`config.mk`:
```
export PLATFORM = ihp-sg13g2
export DESIGN_NAME = bypass_net
export DESIGN_NICKNAME = d
export VERILOG_FILES = /design/src/rtl/bypass_pkg.sv /design/src/rtl/bypass_match.sv /design/src/rtl/bypass_net.sv
export SDC_FILE = /design/constraint.sdc
export NUM_CORES = 1
export LEC_CHECK = 0
export BUFFER_PORTS_ARGS = -buffer_cell sg13g2_buf_2
export CORE_MARGIN = 17
export CORE_UTILIZATION = 54
export CTS_BUF_LIST = sg13g2_buf_8 sg13g2_buf_16
export DETAILED_ROUTE_END_ITERATION = 10
export GPL_TIMING_DRIVEN = 0
export PLACE_DENSITY = 0.89
export SETUP_SLACK_MARGIN = 0.3
export SYNTH_ARGS = -nofsm -noshare
export SYNTH_HDL_FRONTEND = slang
export SYNTH_HIERARCHICAL = 1
export SYNTH_SLANG_ARGS = --single-unit
```
`constraint.sdc`:
```
create_clock -name clk -period 2.21 [get_ports clk]
set_clock_uncertainty 0.05 [all_clocks]
set_input_delay 0 -clock clk [delete_from_list [all_inputs] [get_ports clk]]
set_output_delay 0 -clock clk [all_outputs]
set_load 0.01 [all_outputs]
```
`src/rtl/bypass_pkg.sv`:
```
// bypass_pkg: shared scoreboard entry type and default parameters for the
// operand bypass network. Entry fields are sized for the largest supported
// configuration (AREG_W <= 8, NSTAGE <= 16); narrower configs zero-extend.
package bypass_pkg;

  localparam int DEF_DATA_W = 32;
  localparam int DEF_NREAD  = 2;
  localparam int DEF_NSTAGE = 3;
  localparam int DEF_AREG_W = 5;

  localparam int AREG_MAX = 8;
  localparam int RDY_MAX  = 4;

  // One in-flight producer: its destination and the first stage index at
  // which its result appears on that stage's data bus.
  typedef struct packed {
    logic                valid;
    logic [AREG_MAX-1:0] waddr;
    logic [RDY_MAX-1:0]  rdy;
  } entry_t;

endpackage

```
`src/rtl/bypass_match.sv`:
```
// bypass_match: per-read-port youngest-producer match, operand select and
// not-ready flag. The optional hold entry is matched at lowest priority.
module bypass_match
  import bypass_pkg::*;
#(
  parameter int DATA_W = DEF_DATA_W,
  parameter int NSTAGE = DEF_NSTAGE,
  parameter int AREG_W = DEF_AREG_W
) (
  input  entry_t [NSTAGE-1:0]        entries,
  input  logic   [NSTAGE*DATA_W-1:0] stage_data,
  input  logic   [AREG_W-1:0]        rd_addr,
  input  logic   [DATA_W-1:0]        rf_data,
  input  logic                       hold_valid,
  input  logic   [AREG_MAX-1:0]      hold_waddr,
  input  logic   [DATA_W-1:0]        hold_data,
  output logic   [DATA_W-1:0]        fwd_data,
  output logic                       not_ready
);

  logic [AREG_MAX-1:0] addr_ext;
  logic                addr_nz;

  assign addr_ext = AREG_MAX'(rd_addr);
  assign addr_nz  = |rd_addr;

  // Scan oldest to youngest so the youngest match wins, then pick the operand.
  always_comb begin
    logic               hit;
    int                 sel_idx;
    logic [RDY_MAX-1:0] sel_rdy;
    logic [DATA_W-1:0]  sel_data;
    // NOTE: every variable gets a default before any branch, so no path
    // through this block leaves a value held over and no latch is inferred.
    hit       = 1'b0;
    sel_idx   = 0;
    sel_rdy   = '0;
    sel_data  = '0;
    fwd_data  = rf_data;
    not_ready = 1'b0;
    for (int i = NSTAGE - 1; i >= 0; i--) begin
      if (entries[i].valid && (entries[i].waddr == addr_ext)) begin
        hit      = 1'b1;
        sel_idx  = i;
        sel_rdy  = entries[i].rdy;
        sel_data = stage_data[i*DATA_W +: DATA_W];
      end
    end
    if (hit && addr_nz) begin
      // A younger unready producer blocks any older ready one.
      if (sel_idx >= int'(sel_rdy)) fwd_data  = sel_data;
      else                          not_ready = 1'b1;
    end else if (hold_valid && addr_nz && (hold_waddr == addr_ext)) begin
      fwd_data = hold_data;
    end
  end

endmodule

```
`src/rtl/bypass_net.sv`:
```
// bypass_net: tracks in-flight GPR writers per pipeline stage, resolves each
// read port to a forwarded result or register-file data, and raises stall on
// a load-use style hazard.
// Optional feature macro BYPASS_WB_HOLD_EN: keeps the entry retiring from the
// last stage for one more cycle, for a register file without write-through.
module bypass_net
  import bypass_pkg::*;
#(
  parameter int DATA_W = DEF_DATA_W,
  parameter int NREAD  = DEF_NREAD,
  parameter int NSTAGE = DEF_NSTAGE,
  parameter int AREG_W = DEF_AREG_W
) (
  input  logic                       clk,
  input  logic                       resetn,
  input  logic                       issue_valid,
  input  logic                       issue_wen,
  input  logic [AREG_W-1:0]          issue_waddr,
  input  logic [$clog2(NSTAGE)-1:0]  issue_rdy,
  input  logic                       advance,
  input  logic                       flush,
  input  logic [NSTAGE*DATA_W-1:0]   stage_data,
  input  logic [NREAD-1:0]           rd_en,
  input  logic [NREAD*AREG_W-1:0]    rd_addr,
  input  logic [NREAD*DATA_W-1:0]    rf_data,
  output logic [NREAD*DATA_W-1:0]    fwd_data,
  output logic                       stall
);

  entry_t [NSTAGE-1:0] entries;
  entry_t              issue_entry;
  logic   [NREAD-1:0]  not_ready;
  logic                hold_valid;
  logic [AREG_MAX-1:0] hold_waddr;
  logic [DATA_W-1:0]   hold_data;

  // Stall only matters for a real issue reading an unready operand.
  assign stall = issue_valid & |(rd_en & not_ready);

  // Entry loaded into stage 0; non-writers and r0 writers are recorded invalid.
  always_comb begin
    issue_entry.valid = issue_valid & ~stall & issue_wen & (|issue_waddr);
    issue_entry.waddr = AREG_MAX'(issue_waddr);
    issue_entry.rdy   = RDY_MAX'(issue_rdy);
  end

  // Stage tracker: flush beats advance; with neither, entries hold.
  always_ff @(posedge clk or negedge resetn) begin
    // NOTE: the tracker is a handful of flops, not a RAM, so resetting every
    // field is cheap and keeps stall/fwd_data clean straight out of reset.
    if (!resetn) begin
      entries <= '0;
    end else if (flush) begin
      for (int i = 0; i < NSTAGE; i++) entries[i].valid <= 1'b0;
    end else if (advance) begin
      // NOTE: non-blocking assignments make every stage read the pre-edge
      // value of its neighbour, so the shift order in this loop is irrelevant.
      entries[0] <= issue_entry;
      for (int i = 1; i < NSTAGE; i++) entries[i] <= entries[i-1];
    end
  end

`ifdef BYPASS_WB_HOLD_EN
  // Retire hold: valid only for the cycle after an entry leaves the last stage.
  always_ff @(posedge clk or negedge resetn) begin
    if (!resetn) begin
      hold_valid <= 1'b0;
      hold_waddr <= '0;
      hold_data  <= '0;
    end else if (advance && !flush) begin
      hold_valid <= entries[NSTAGE-1].valid;
      hold_waddr <= entries[NSTAGE-1].waddr;
      hold_data  <= stage_data[(NSTAGE-1)*DATA_W +: DATA_W];
    end else begin
      hold_valid <= 1'b0;
    end
  end
`else
  assign hold_valid = 1'b0;
  assign hold_waddr = '0;
  assign hold_data  = '0;
`endif

  for (genvar p = 0; p < NREAD; p++) begin : g_port
    bypass_match #(
      .DATA_W (DATA_W),
      .NSTAGE (NSTAGE),
      .AREG_W (AREG_W)
    ) u_match (
      .entries    (entries),
      .stage_data (stage_data),
      .rd_addr    (rd_addr[p*AREG_W +: AREG_W]),
      .rf_data    (rf_data[p*DATA_W +: DATA_W]),
      .hold_valid (hold_valid),
      .hold_waddr (hold_waddr),
      .hold_data  (hold_data),
      .fwd_data   (fwd_data[p*DATA_W +: DATA_W]),
      .not_ready  (not_ready[p])
    );
  end

endmodule

```
### Word-level counts from Yosys, hierarchy flattened

Index checks and enable logic that the tools add are counted.

* muxes and demuxes: 36
* reduce and logical (&&, ||, !) cells: 14
* order comparisons: 2
* shift operators: 0
* equality and inequality tests: 6
* divide/modulo/power cells: 0
* bitwise operators: 7
* multipliers: 0
* add/sub/neg operators: 0

Operators by type and width (number)
* $mux W32: 10
* $mux W39: 1
* $eq A5 B5 Y1: 6
* $mux W2: 12
* $reduce_or A5 Y1: 3
* $mux W1: 13
* $logic_and A1 B1 Y1: 8
* $and A1 B1 Y1: 4
* $ge A2 B2 Y1: 2
* $and A2 B2 Y2: 1
* $not A1 Y1: 2
* $reduce_and A2 Y1: 1
* $reduce_bool A2 Y1: 1
* $reduce_or A2 Y1: 1

* RAM bits: 0
* word-level logic and storage cells: 74
* register bits: 24
* bits in latches: 0
* memories: 0
* memory bits (read-only): 0
* output and inout port bits: 65

### Longest topological paths before layout

Gate-level depths: netlist of run 1.

* depth in word-level cells: 17
* depth in mapped cells: 10

### Hierarchy

The synthesis of run 1 kept the hierarchy.

Modules (own cells, without submodules)
* bypass_match (g_port[1].u_match): seq. area each 0.0 µm², cells each 344, instances 1, area each 3204.2 µm²
* bypass_match (g_port[0].u_match): seq. area each 0.0 µm², cells each 272, instances 1, area each 2872.8 µm²
* bypass_net: seq. area each 1175.7 µm², cells each 63, instances 1, area each 1758.1 µm²

### Worst setup path before layout of run 1

No wires, ideal clock.

* kind: reg2out
* start: register entries[21] (netlist name)
* end: output fwd_data[10]
* arrival time: 1360 ps
* path slack: 800 ps
* buffers on the path: 3
* cell stages (with the launch flop): 11
* required time: 2160 ps
* path through: dfrbpq_1 xor2_1 nor4_2 and3_1 buf_8 nor3_2 nand2b_2 mux2_1 buf_8 buf_16 a221oi_1

* cells in the longest elaborated chain, start to end: 7
* elaborated cells on any way between the ends: 14

Ends and longest elaborated chain
* $eq A5 B5 Y1 (*): line bypass_match.sv:42 `if (entries[i].valid && (entries[i].waddr == addr_ext)) begin`
* $logic_and A1 B1 Y1 (*): line bypass_match.sv:42
* $mux W2 (2 in series): line bypass_match.sv:42
* $ge A2 B2 Y1: line bypass_match.sv:51 `if (sel_idx >= int'(sel_rdy)) fwd_data = sel_data;`
* $mux W32: line bypass_match.sv:51
* $mux W32 (*): line bypass_match.sv:49 `if (hit && addr_nz) begin`
* end, declared: line bypass_net.sv:26 `output logic [NREAD*DATA_W-1:0] fwd_data,`

Mark *: on every way between the ends. The rest lies on a longest branch, timed or not.

### Worst setup path in the final report of run 1

* start: register entries[31] (netlist name)
* end: output fwd_data[17]

* cells in the longest elaborated chain, start to end: 8
* elaborated cells on any way between the ends: 18

Ends and longest elaborated chain (line)
* $eq A5 B5 Y1 (*): bypass_match.sv:42
* $logic_and A1 B1 Y1 (*): bypass_match.sv:42
* $mux W2 (3 in series): bypass_match.sv:42
* $ge A2 B2 Y1: bypass_match.sv:51
* $mux W32: bypass_match.sv:51
* $mux W32 (*): bypass_match.sv:49

Marks and branches as above.

==> results.tsv, run 1 <==
metric	value	unit
Fmax	534	MHz
switching fraction of total power	0.268	
critical path arrival	1820	ps
DIE HEIGHT	154	µm
IO Count	250	
Hold EP	entries[7]$_DFFE_PN0P_	
Psw	427	µW
Logic pwr share	0.335	
R2R Setup Slk	560	ps
CTS root buf	buf_8	
Placed Instances	1085	
Max Slew Vio Count	0	
Pwr Total	1.59	mW
Rel. slew slack	0.891	
Metal4 WL	2840	µm
RR Startpoint	entries[18]$_DFFE_PN0P_	
max-fanout violation count	0	
Critical Path Fanout Max	8	
worst-skew pair later-pin latency	150	ps
initial antenna violation count	0	
commonest non-fill, non-tap cells in the layout	buf_2 (265), inv_1 (132), tielo (114)	
Most used DFF post-synth	dfrbpq_1	
Post-DP HPWL	22900	µm
outcome	finished, final reports clean	
I/O Buffers	249	
vias in the first global route	5862	
Total GRT Usage	0.149	
total wire length	28300	µm
depth of the CTS H-tree	2	
routed wl Metal3	11600	µm
via/cell ratio	5.76	
initial DRC count	476	
max reg flops	24	
Post-Layout Cell Count	1105	
Die Wd	154	µm
TritonCTS clock tree	built	
wire length on Metal2	13900	µm
clk slew on worst S/H paths	30	ps
placed instance area	11200	µm²
Int Pwr	1.16	mW
# diodes	0	
HP Start	issue_waddr[3]	
worst r2r dst	entries[12]$_DFFE_PN0P_	
worst-case clock buffer depth	2	
Ys Warns	5	
DRC violations left	0	
Final GP Congestion	0.536	
commonest non-fill, non-tap cell in the layout	buf_2	
biggest registers after layout	entries x24	
fin crit share	0.847	
Worst VDD drop	6.28	mV
DRT antenna net count	0	
post-synthesis cell type count	36	
total CTS buffers	5	
post-synthesis sequential area ratio	0.150	
GR Overflow Total	0	
drt first pass iters	5	
number of synthesized register bits	24	
layout cell share with drive strength beyond 1	0.300	
# clock sinks	24	
Slew @ Worst Pin	273	ps
hold path cells	2	
Initial Util	0.557	
NumNets Final	1292	
# setup viols final	0	
worst hold slack	6.84	ps
PwrDens	134	nW/µm²
Largest Register	entries	
clock power share	0.176	
setup TNS	0	ps
Leak	224	nW
worst-case reg-to-reg path depth	9	
max_cap viols	0	
largest net degree at the start of global routing	11	
part of the power in registers	0.489	
final hold vios	0	
post-route setup slack	339	ps
crit path time final	1870	ps
Critical Path Sink Type	output pin	
Final Core Density	0.844	
worst min-delay path class	in -> reg	
fillcell total	593	
die area	23900	µm²
first-pass GRT wire length	40500	µm
unrepaired setup endpoints after global routing	yes	
Finished Cell Area	11900	µm²
Post-Syn Area	7840	µm²
pre-CTS setup slack	335	ps
TAP cells	0	
Mean Syn Cell Area	11.5	µm²
Crit Path Class	reg -> out	
wire per inst	25.6	µm
Max Used Layer	Metal5	
Core Region	14100	µm²
# rows	31	
worst endpoint required time	2160	ps
Layout area overhead	51.4	%
Vias	6367	
Cells after Synth	679	
CP Launch Type	register	
## cells in the mapped netlist, drive strengths merged, types with 3 or more instances
cell type,n,area [µm²]
nand3,7,63.5
o21ai,33,299
nor4,20,240
nand2b,44,415
and2,5,47.2
mux2,22,401
dfrbpq,24,1180
and4,3,43.5
a22oi,35,380
and3,4,50.8
a21o,36,457
xor2,33,479
a221oi,67,973
xnor2,7,102
a21oi,68,617
nor3,4,50.8
inv,132,719
nand2,4,32.7
nor2,69,504
buf,55,717
## how the worst max path moves through the flow
| stage | startpoint | endpoint | slack, ps | cells after the start |
|---|---|---|---|---|
| global route | entries[31]$_DFFE_PN0P_ | fwd_data[17] | 240 | 11 |
| floorplan | entries[21]$_DFFE_PN0P_ | fwd_data[10] | 800 | 10 |
| finish | entries[31]$_DFFE_PN0P_ | fwd_data[17] | 340 | 11 |
| CTS | entries[25]$_DFFE_PN0P_ | fwd_data[40] | 290 | 11 |
| detailed placement | entries[6]$_DFFE_PN0P_ | fwd_data[40] | 330 | 12 |
| global placement | entries[25]$_DFFE_PN0P_ | fwd_data[33] | 530 | 10 |
## power by group through the flow
stage / registers, mW / clock network, mW / logic [mW]
after floorplan: 0.750 / 0 / 0.260
after global placement: 0.772 / 0 / 0.456
after detailed placement: 0.774 / 0 / 0.471
after CTS: 0.771 / 0.273 / 0.481
after global routing: 0.786 / 0.303 / 0.576
final: 0.778 / 0.281 / 0.533
## worst max-delay path: stages (launching register included)
cell      delay (ps)
dfrbpq_1         240
xor2_1           130
nor4_2           180
and2_2           160
and2_1            90
buf_2            110
buf_2            110
buf_2            130
a22oi_1           90
a21o_1           130
a221oi_1         170
buf_2            140
## repair_timing
action | CTS | global route
hold endpoints to repair | 5 | 1
pin swaps | 5 | 27
gates resized for setup | 19 | 54
gates cloned | 0 | 0
endpoints found under the setup margin | 53 | 61
setup buffers | 1 | 8
hold buffers | 5 | 1
## cell families after synthesis
logic type	synth area share
AOI/OAI and AO/OA	0.348
buffers and inverters	0.183
and+or+nand+nor	0.193
xor gates and xnor gates	0.0741
DFF	0.150
muxes	0.0512
other	0.000926
## layer usage
metal	GRT usage	vias to the layer above
Metal5	0	-
Metal4	0.0109	4
Metal3	0.217	387
Metal2	0.390	2855
Metal1	-	3121
## final cells by class
class / instances / area [µm²] / share of cell area
sequential: 24 / 1190 / 0.100
timing repair buffer: 308 / 2950 / 0.249
tie: 114 / 827 / 0.0697
buffer: 55 / 728 / 0.0613
inverter: 132 / 719 / 0.0605
clock buffer: 5 / 118 / 0.00994
multi-input combinational: 467 / 5330 / 0.449
Power figures use the tool's default switching activity.
==> run 2: changes to the inputs <==
--- a/config.mk
+++ b/config.mk
@@ -5,13 +5,14 @@
 export SDC_FILE = /design/constraint.sdc
 export NUM_CORES = 1
 export LEC_CHECK = 0
+export ABC_AREA = 1
 export BUFFER_PORTS_ARGS = -buffer_cell sg13g2_buf_2
 export CORE_MARGIN = 17
-export CORE_UTILIZATION = 54
+export CORE_UTILIZATION = 55
 export CTS_BUF_LIST = sg13g2_buf_8 sg13g2_buf_16
 export DETAILED_ROUTE_END_ITERATION = 10
 export GPL_TIMING_DRIVEN = 0
-export PLACE_DENSITY = 0.89
+export PLACE_DENSITY = 0.84
 export SETUP_SLACK_MARGIN = 0.3
 export SYNTH_ARGS = -nofsm -noshare
 export SYNTH_HDL_FRONTEND = slang
==> constraint.sdc (replaced) <==
create_clock -name clk -period 1.78 [get_ports clk]
set_clock_uncertainty 0.05 [all_clocks]
set_input_delay 0 -clock clk [delete_from_list [all_inputs] [get_ports clk]]
set_output_delay 0 -clock clk [all_outputs]
set_load 0.01 [all_outputs]
==> run 2 against run 1 <==
  * The run now ends with setup timing unresolved
  * Combinational power grew 76%
  * Worst setup slack lost 630 ps
  * Synthesized cell count grew 71%
  * Total power grew 42%
  * Utilization is 7.1 points higher
  * Die area increased by 32%
  * Sequential power is 20% higher
  * Critical path type unchanged
  * Worst hold slack better by 18 ps
  * Area after synthesis increased by 44%
  * Via count up 84%
  * Global-route usage grew 4.7 points
==> results.tsv, run 2 <==
metric	value	unit	change
outcome	finished with violations		
violated checks	setup timing		
critical path's slowest cell	dfrbpq_2		
Crit Path Class	reg -> out		
top cell type's share of synthesized area	0.209		+0.0590
clk slew on worst S/H paths	40	ps	about the same
cell type with the largest total area after synthesis	nand3_1		
Final GP Congestion	0.552		+3.1%
biggest registers after layout	entries x24		
worst-skew pair later-pin latency	150	ps	about the same
CP Launch Type	register		
commonest non-fill, non-tap cell in the layout	buf_2		
Core Region	19900	µm²	+42%
max reg flops	24		unchanged
Initial Util	0.566		+0.00864
crit path time final	2070	ps	
initial antenna violation count	0		unchanged
Layout area overhead	61.7	%	
worst min-delay path class	in -> async		
total CTS buffers	5		unchanged
CP most frequent cell	nor2_1		
DRC violations left	0		unchanged
wire per inst	35.2	µm	+37%
layout cell share with drive strength beyond 1	0.334		+0.0344
Metal4 WL	13500	µm	+370%
vias in the first global route	9543		+63%
Post-Syn Area	11300	µm²	+44%
Synth area leaders	nand3_1 (21%), nand2_1 (14%), dfrbpq_1 (10%)		
Mean Syn Cell Area	9.72	µm²	-16%
max-fanout violation count	0		unchanged
Leak	338	nW	+51%
critical path arrival	2020	ps	+200 ps
Die Wd	177	µm	+15%
# diodes	0		unchanged
Largest Register	entries		
most instantiated library cell after synthesis	nand3_1		
pre-CTS setup slack	-314	ps	-649 ps
CP Cell Sequence	nand2b_1 > nor2_1 > nand2_1 > nor2_1 > nand2_1 > buf_8 > buf_1 > buf_1 > buf_4 > nand2_1 > nor2_1 > nor2_1 > nand3_1 > nand3_1 > buf_2		
wire length on Metal2	22300	µm	+61%
first-pass GRT wire length	69200	µm	+71%
fillcell total	531		-10%
Critical Path Sink Type	output pin		
TAP cells	0		unchanged
drt first pass iters	5		unchanged
Max Slew Vio Count	0		unchanged
Buf/Inv on CP	5		+1
routed wl Metal3	22900	µm	+98%
Fmax	483	MHz	
NumNets Final	1873		+45%
Vias	11700		+84%
unrepaired setup endpoints after global routing	yes		
PwrDens	124	nW/µm²	-7.5%
total wire length	59400	µm	+110%
IO Count	250		unchanged
Critical Path Fanout Max	8		unchanged
Ys Warns	5		unchanged
I/O Buffers	241		-3.2%
CP peak stage delay	210	ps	-30 ps
initial DRC count	1733		+260%
largest net degree at the start of global routing	11		unchanged
TritonCTS clock tree	built		
post-synthesis cell type count	32		-11%
# setup viols final	64		+64
commonest non-fill, non-tap cells in the layout	buf_2 (281), nand3_1 (260), nand2_1 (194)		
CTS root buf	buf_8		
Post-DP HPWL	32200	µm	+40%
worst-case clock buffer depth	2		unchanged
max_cap viols	0		unchanged
area of the multi-input gates	8620	µm²	+62%
post-route setup slack	-289	ps	-628 ps
DRT antenna net count	0		unchanged
worst endpoint required time	1730	ps	-430 ps
# rows	37		+19%
Top delay family on crit path	simple AND/OR/NAND/NOR gates		
post-synthesis sequential area ratio	0.104		-0.0459
final hold vios	0		unchanged
Synth top cells by count	nand3_1 (260), nand2_1 (224), nor2_1 (138)		
Rel. slew slack	0.857		-0.0344
Worst VDD drop	9.95	mV	+58%
Most used DFF post-synth	dfrbpq_1		
Pwr Total	2.26	mW	+42%
Total GRT Usage	0.196		+0.0467
Cells after Synth	1161		+71%
Sequential Area	1200	µm²	+1.2%
die area	31400	µm²	+32%
fin crit share	1.16		
# clock sinks	24		unchanged
number of synthesized register bits	24		unchanged
via/cell ratio	6.95		+21%
GR Overflow Total	0		unchanged
DIE HEIGHT	177	µm	+15%
Slew @ Worst Pin	359	ps	+86.2 ps
depth of the CTS H-tree	2		unchanged
-- run 2: changes by cell type after synthesis, sizes merged, moves of 13 or more --
cell and delta:
mux2 -16, nand3 +253, a21o -35, nor2b +46, a221oi -67, xnor2 +13
buf +39, xor2 -20, o21ai +51, a22oi -34, nand2 +228, nor4 -16
nor2 +74, inv -26
-- run 2: per-layer routing --
metal / track usage / vias to the layer above / part of all wire
Metal1: - / 4709 / -
Metal2: 0.460 / 5179 / 0.38
Metal3: 0.293 / 1680 / 0.38
Metal4: 0.0553 / 153 / 0.23
Metal5: 0 / - / 0.013
-- run 2: per-stage QoR --
| stage | util | cell area [µm²] | hold WS, ps | TNS [ps] | cells |
|---|---|---|---|---|---|
| detailed placement | 0.745 | 14900 | 119 | -7240 | 1593 |
| floorplan | - | 12200 | 25.5 | 0 | 1282 |
| finish | 0.915 | 18200 | 24.9 | -7670 | 1686 |
| global route | 0.915 | 18200 | 16.1 | -12620 | 1686 |
| CTS | 0.872 | 17400 | 15.9 | 0 | 1659 |
| global placement | 0.720 | 14300 | 118 | 0 | 1523 |
-- run 2: cell families after synthesis --
family	synth area share
muxes	0.00965
xor gates and xnor gates	0.0425
and+or+nand+nor	0.553
DFF	0.104
other	0.000643
buffers and inverters	0.173
AOI/OAI and AO/OA	0.117
-- run 2: repair_timing --
| item | 4_1_cts | 5_1_grt |
|---|---|---|
| gates resized for setup | 283 | 86 |
| pin swaps | 112 | 86 |
| setup endpoints to repair | 66 | 66 |
| hold buffers | 7 | 0 |
| setup buffers | 54 | 27 |
| endpoints found under the hold margin | 7 | 0 |
-- run 2: cell type report --
type,count,area share
tie,122,0.0485
timing repair buffer,399,0.271
multi-input combinational,936,0.473
clock buffer,5,0.00646
inverter,106,0.0337
buffer,94,0.102
sequential,24,0.0660
-- run 2: power breakdown --
group | internal (mW) | total [mW] | switching (mW)
logic | 0.431 | 0.940 | 0.509
registers | 0.847 | 0.937 | 0.0901
clock network | 0.209 | 0.387 | 0.179
total | 1.49 | 2.26 | 0.777
-- run 2: final timing paths --
path | slack, ps | end | from | cells after the start
worst max register to register | -160 | entries[12]$_DFFE_PN0P_ | entries[12]$_DFFE_PN0P_ | 20
max in group asynchronous | 610 | entries[8]$_DFFE_PN0P_ | resetn | 4
worst min-delay path | 20 | entries[34]$_DFFE_PN0P_ | resetn | 1
min in group clk | 50 | entries[25]$_DFFE_PN0P_ | advance | 3
worst max-delay path | -290 | fwd_data[34] | entries[12]$_DFFE_PN0P_ | 15
worst min register to register | 300 | entries[26]$_DFFE_PN0P_ | entries[13]$_DFFE_PN0P_ | 1
==> run 3: changes to the inputs <==
--- a/config.mk
+++ b/config.mk
@@ -18,3 +18,4 @@
 export SYNTH_HDL_FRONTEND = slang
 export SYNTH_HIERARCHICAL = 1
 export SYNTH_SLANG_ARGS = --single-unit
+export TNS_END_PERCENT = 30
==> run 3 against run 2 <==
  * The flow still finishes with violations (setup timing)
  * Utilization fell by 3.7 points
  * First-iteration DRC count fell by 37%
  * Worst setup slack improved by 150 ps
  * Count of clock-buffer cells in the layout did not move
  * Clock power fell by 6.2%
  * Wire length fell by 15%
  * Non-clock buffer count fell by 23
  * Global-route usage fell by 2.4 points
  * Highest routed layer unchanged
  * Combinational power fell by 6.6%
  * Critical endpoint is now fwd_data[63]
  * Fmax rose by 7.6%
  * Die area did not move
  * Total power fell by 4.3%
==> results.tsv, run 3 (same netlist as run 2, synthesis figures left out) <==
metric	value	unit	change
Die Wd	177	µm	unchanged
Post-DP HPWL	32200	µm	unchanged
Finished Cell Area	17500	µm²	-4.0%
Final GP Congestion	0.552		unchanged
via/cell ratio	6.46		-7.1%
I/O Buffers	241		unchanged
Rel. slew slack	0.863		+0.00602
total CTS buffers	5		unchanged
routed wl Metal3	20700	µm	-9.5%
# diodes	0		unchanged
max reg flops	24		unchanged
PwrDens	124	nW/µm²	-0.27%
Fmax	520	MHz	+7.6%
Critical Path Sink Type	output pin		
Metal4 WL	8930	µm	-34%
first-pass GRT wire length	61100	µm	-12%
placed instance area	14900	µm²	unchanged
worst-skew pair later-pin latency	150	ps	about the same
initial DRC count	1096		-37%
layout cell share with drive strength beyond 1	0.311		-0.0224
DRT antenna net count	0		unchanged
Largest Register	entries		
commonest non-fill, non-tap cell in the layout	buf_2		
crit path time final	1920	ps	-147 ps
Leak	339	nW	+0.25%
initial antenna violation count	0		unchanged
Placed Instances	1593		unchanged
drt first pass iters	5		unchanged
Slew @ Worst Pin	344	ps	-15.1 ps
Max Slew Vio Count	0		unchanged
wire length on Metal2	20100	µm	-9.8%
CP Launch Type	register		
Worst VDD drop	5.89	mV	-41%
NumNets Final	1850		-1.2%
Max Used Layer	Metal5		
# clock sinks	24		unchanged
R2R Setup Slk	-80	ps	+80 ps
Pwr Total	2.17	mW	-4.3%
final hold vios	0		unchanged
CTS root buf	buf_8		
commonest non-fill, non-tap cells in the layout	buf_2 (281), nand3_1 (260), nand2_1 (202)		
outcome	finished with violations		
GR Overflow Total	0		unchanged
Layout area overhead	55.2	%	
Core Region	19900	µm²	unchanged
violated checks	setup timing		
Vias	10700		-8.4%
Total GRT Usage	0.172		-0.0242
Critical Path Fanout Max	6		-2
Final Core Density	0.879		-0.0366
Post-Layout Cell Count	1663		-1.4%
worst hold slack	15.6	ps	-9.33 ps
wire per inst	30.2	µm	-14%
DIE HEIGHT	177	µm	unchanged
unrepaired setup endpoints after global routing	yes		
clk slew on worst S/H paths	40	ps	about the same
Crit Path Class	reg -> out		
depth of the CTS H-tree	2		unchanged
vias in the first global route	8896		-6.8%
worst min-delay path class	in -> async		
max_cap viols	0		unchanged
# rows	37		unchanged
IO Count	250		unchanged
total wire length	50200	µm	-15%
TAP cells	0		unchanged
die area	31400	µm²	unchanged
max-fanout violation count	0		unchanged
biggest registers after layout	entries x24		
critical path arrival	1870	ps	-150 ps
largest net degree at the start of global routing	11		unchanged
Initial Util	0.566		unchanged
worst-case clock buffer depth	2		unchanged
DRC violations left	0		unchanged
fin crit share	1.08		-0.0823
post-route setup slack	-143	ps	+147 ps
TritonCTS clock tree	built		
# setup viols final	39		-39%
worst endpoint required time	1730	ps	about the same
[run 3: cell types whose count changed in the layout (fill, tap and decap cells not counted), sizes merged]
| cell | change |
|---|---|
| buf | -23 |
[run 3: worst max-delay path: stages, from the launching register on]
cell      delay, ps
dfrbpq_2        220
nand2_1          80
nor2_2           80
nand2_2          80
nor3_2          210
buf_1           150
nand2_2          70
buf_8            90
buf_16           70
buf_2           110
nor2b_1         120
nor2_1           70
nor2_1           70
nand3_1         130
nand3_1          70
buf_2           100
[run 3: layout make-up]
class	count	area, µm²
multi-input combinational	936	8480
timing repair buffer	376	4470
fill	712	2420
buffer	94	1740
sequential	24	1210
tie	122	885
inverter	106	613
clock buffer	5	118
[run 3: path summary, 6_finish.rpt]
check / startpoint / endpoint / cells after the start
worst max register to register: entries[38]$_DFFE_PN0P_ / entries[12]$_DFFE_PN0P_ / 17
worst min-delay path: resetn / entries[34]$_DFFE_PN0P_ / 1
worst max-delay path: entries[38]$_DFFE_PN0P_ / fwd_data[63] / 15
max in group asynchronous: resetn / entries[6]$_DFFE_PN0P_ / 4
min in group clk: advance / entries[25]$_DFFE_PN0P_ / 3
worst min register to register: entries[13]$_DFFE_PN0P_ / entries[26]$_DFFE_PN0P_ / 1
[run 3: repair_timing]
item,4_1_cts,5_1_grt
hold endpoints to repair,7,0
hold buffers,7,0
setup buffers,38,20
endpoints found under the setup margin,66,66
resized for setup,167,139
pin swaps,42,105
[run 3: power by group]
group          switching (mW)  internal [mW]
sequential             0.0789          0.848
combinational           0.453          0.425
clock                   0.155          0.208
total                   0.686           1.48
[run 3: per-layer routing]
layer,global-route usage,up-vias
Metal1,-,4662
Metal2,0.407,4811
Metal3,0.270,1174
Metal4,0.0270,92
Metal5,0,-
[run 3: through the flow]
step | setup slack [ps] | setup TNS [ps]
after floorplan | 398 | 0
after global placement | 47.0 | 0
after detailed placement | -314 | -7240
after CTS | 104 | 0
after global routing | -191 | -4760
final | -143 | -2070
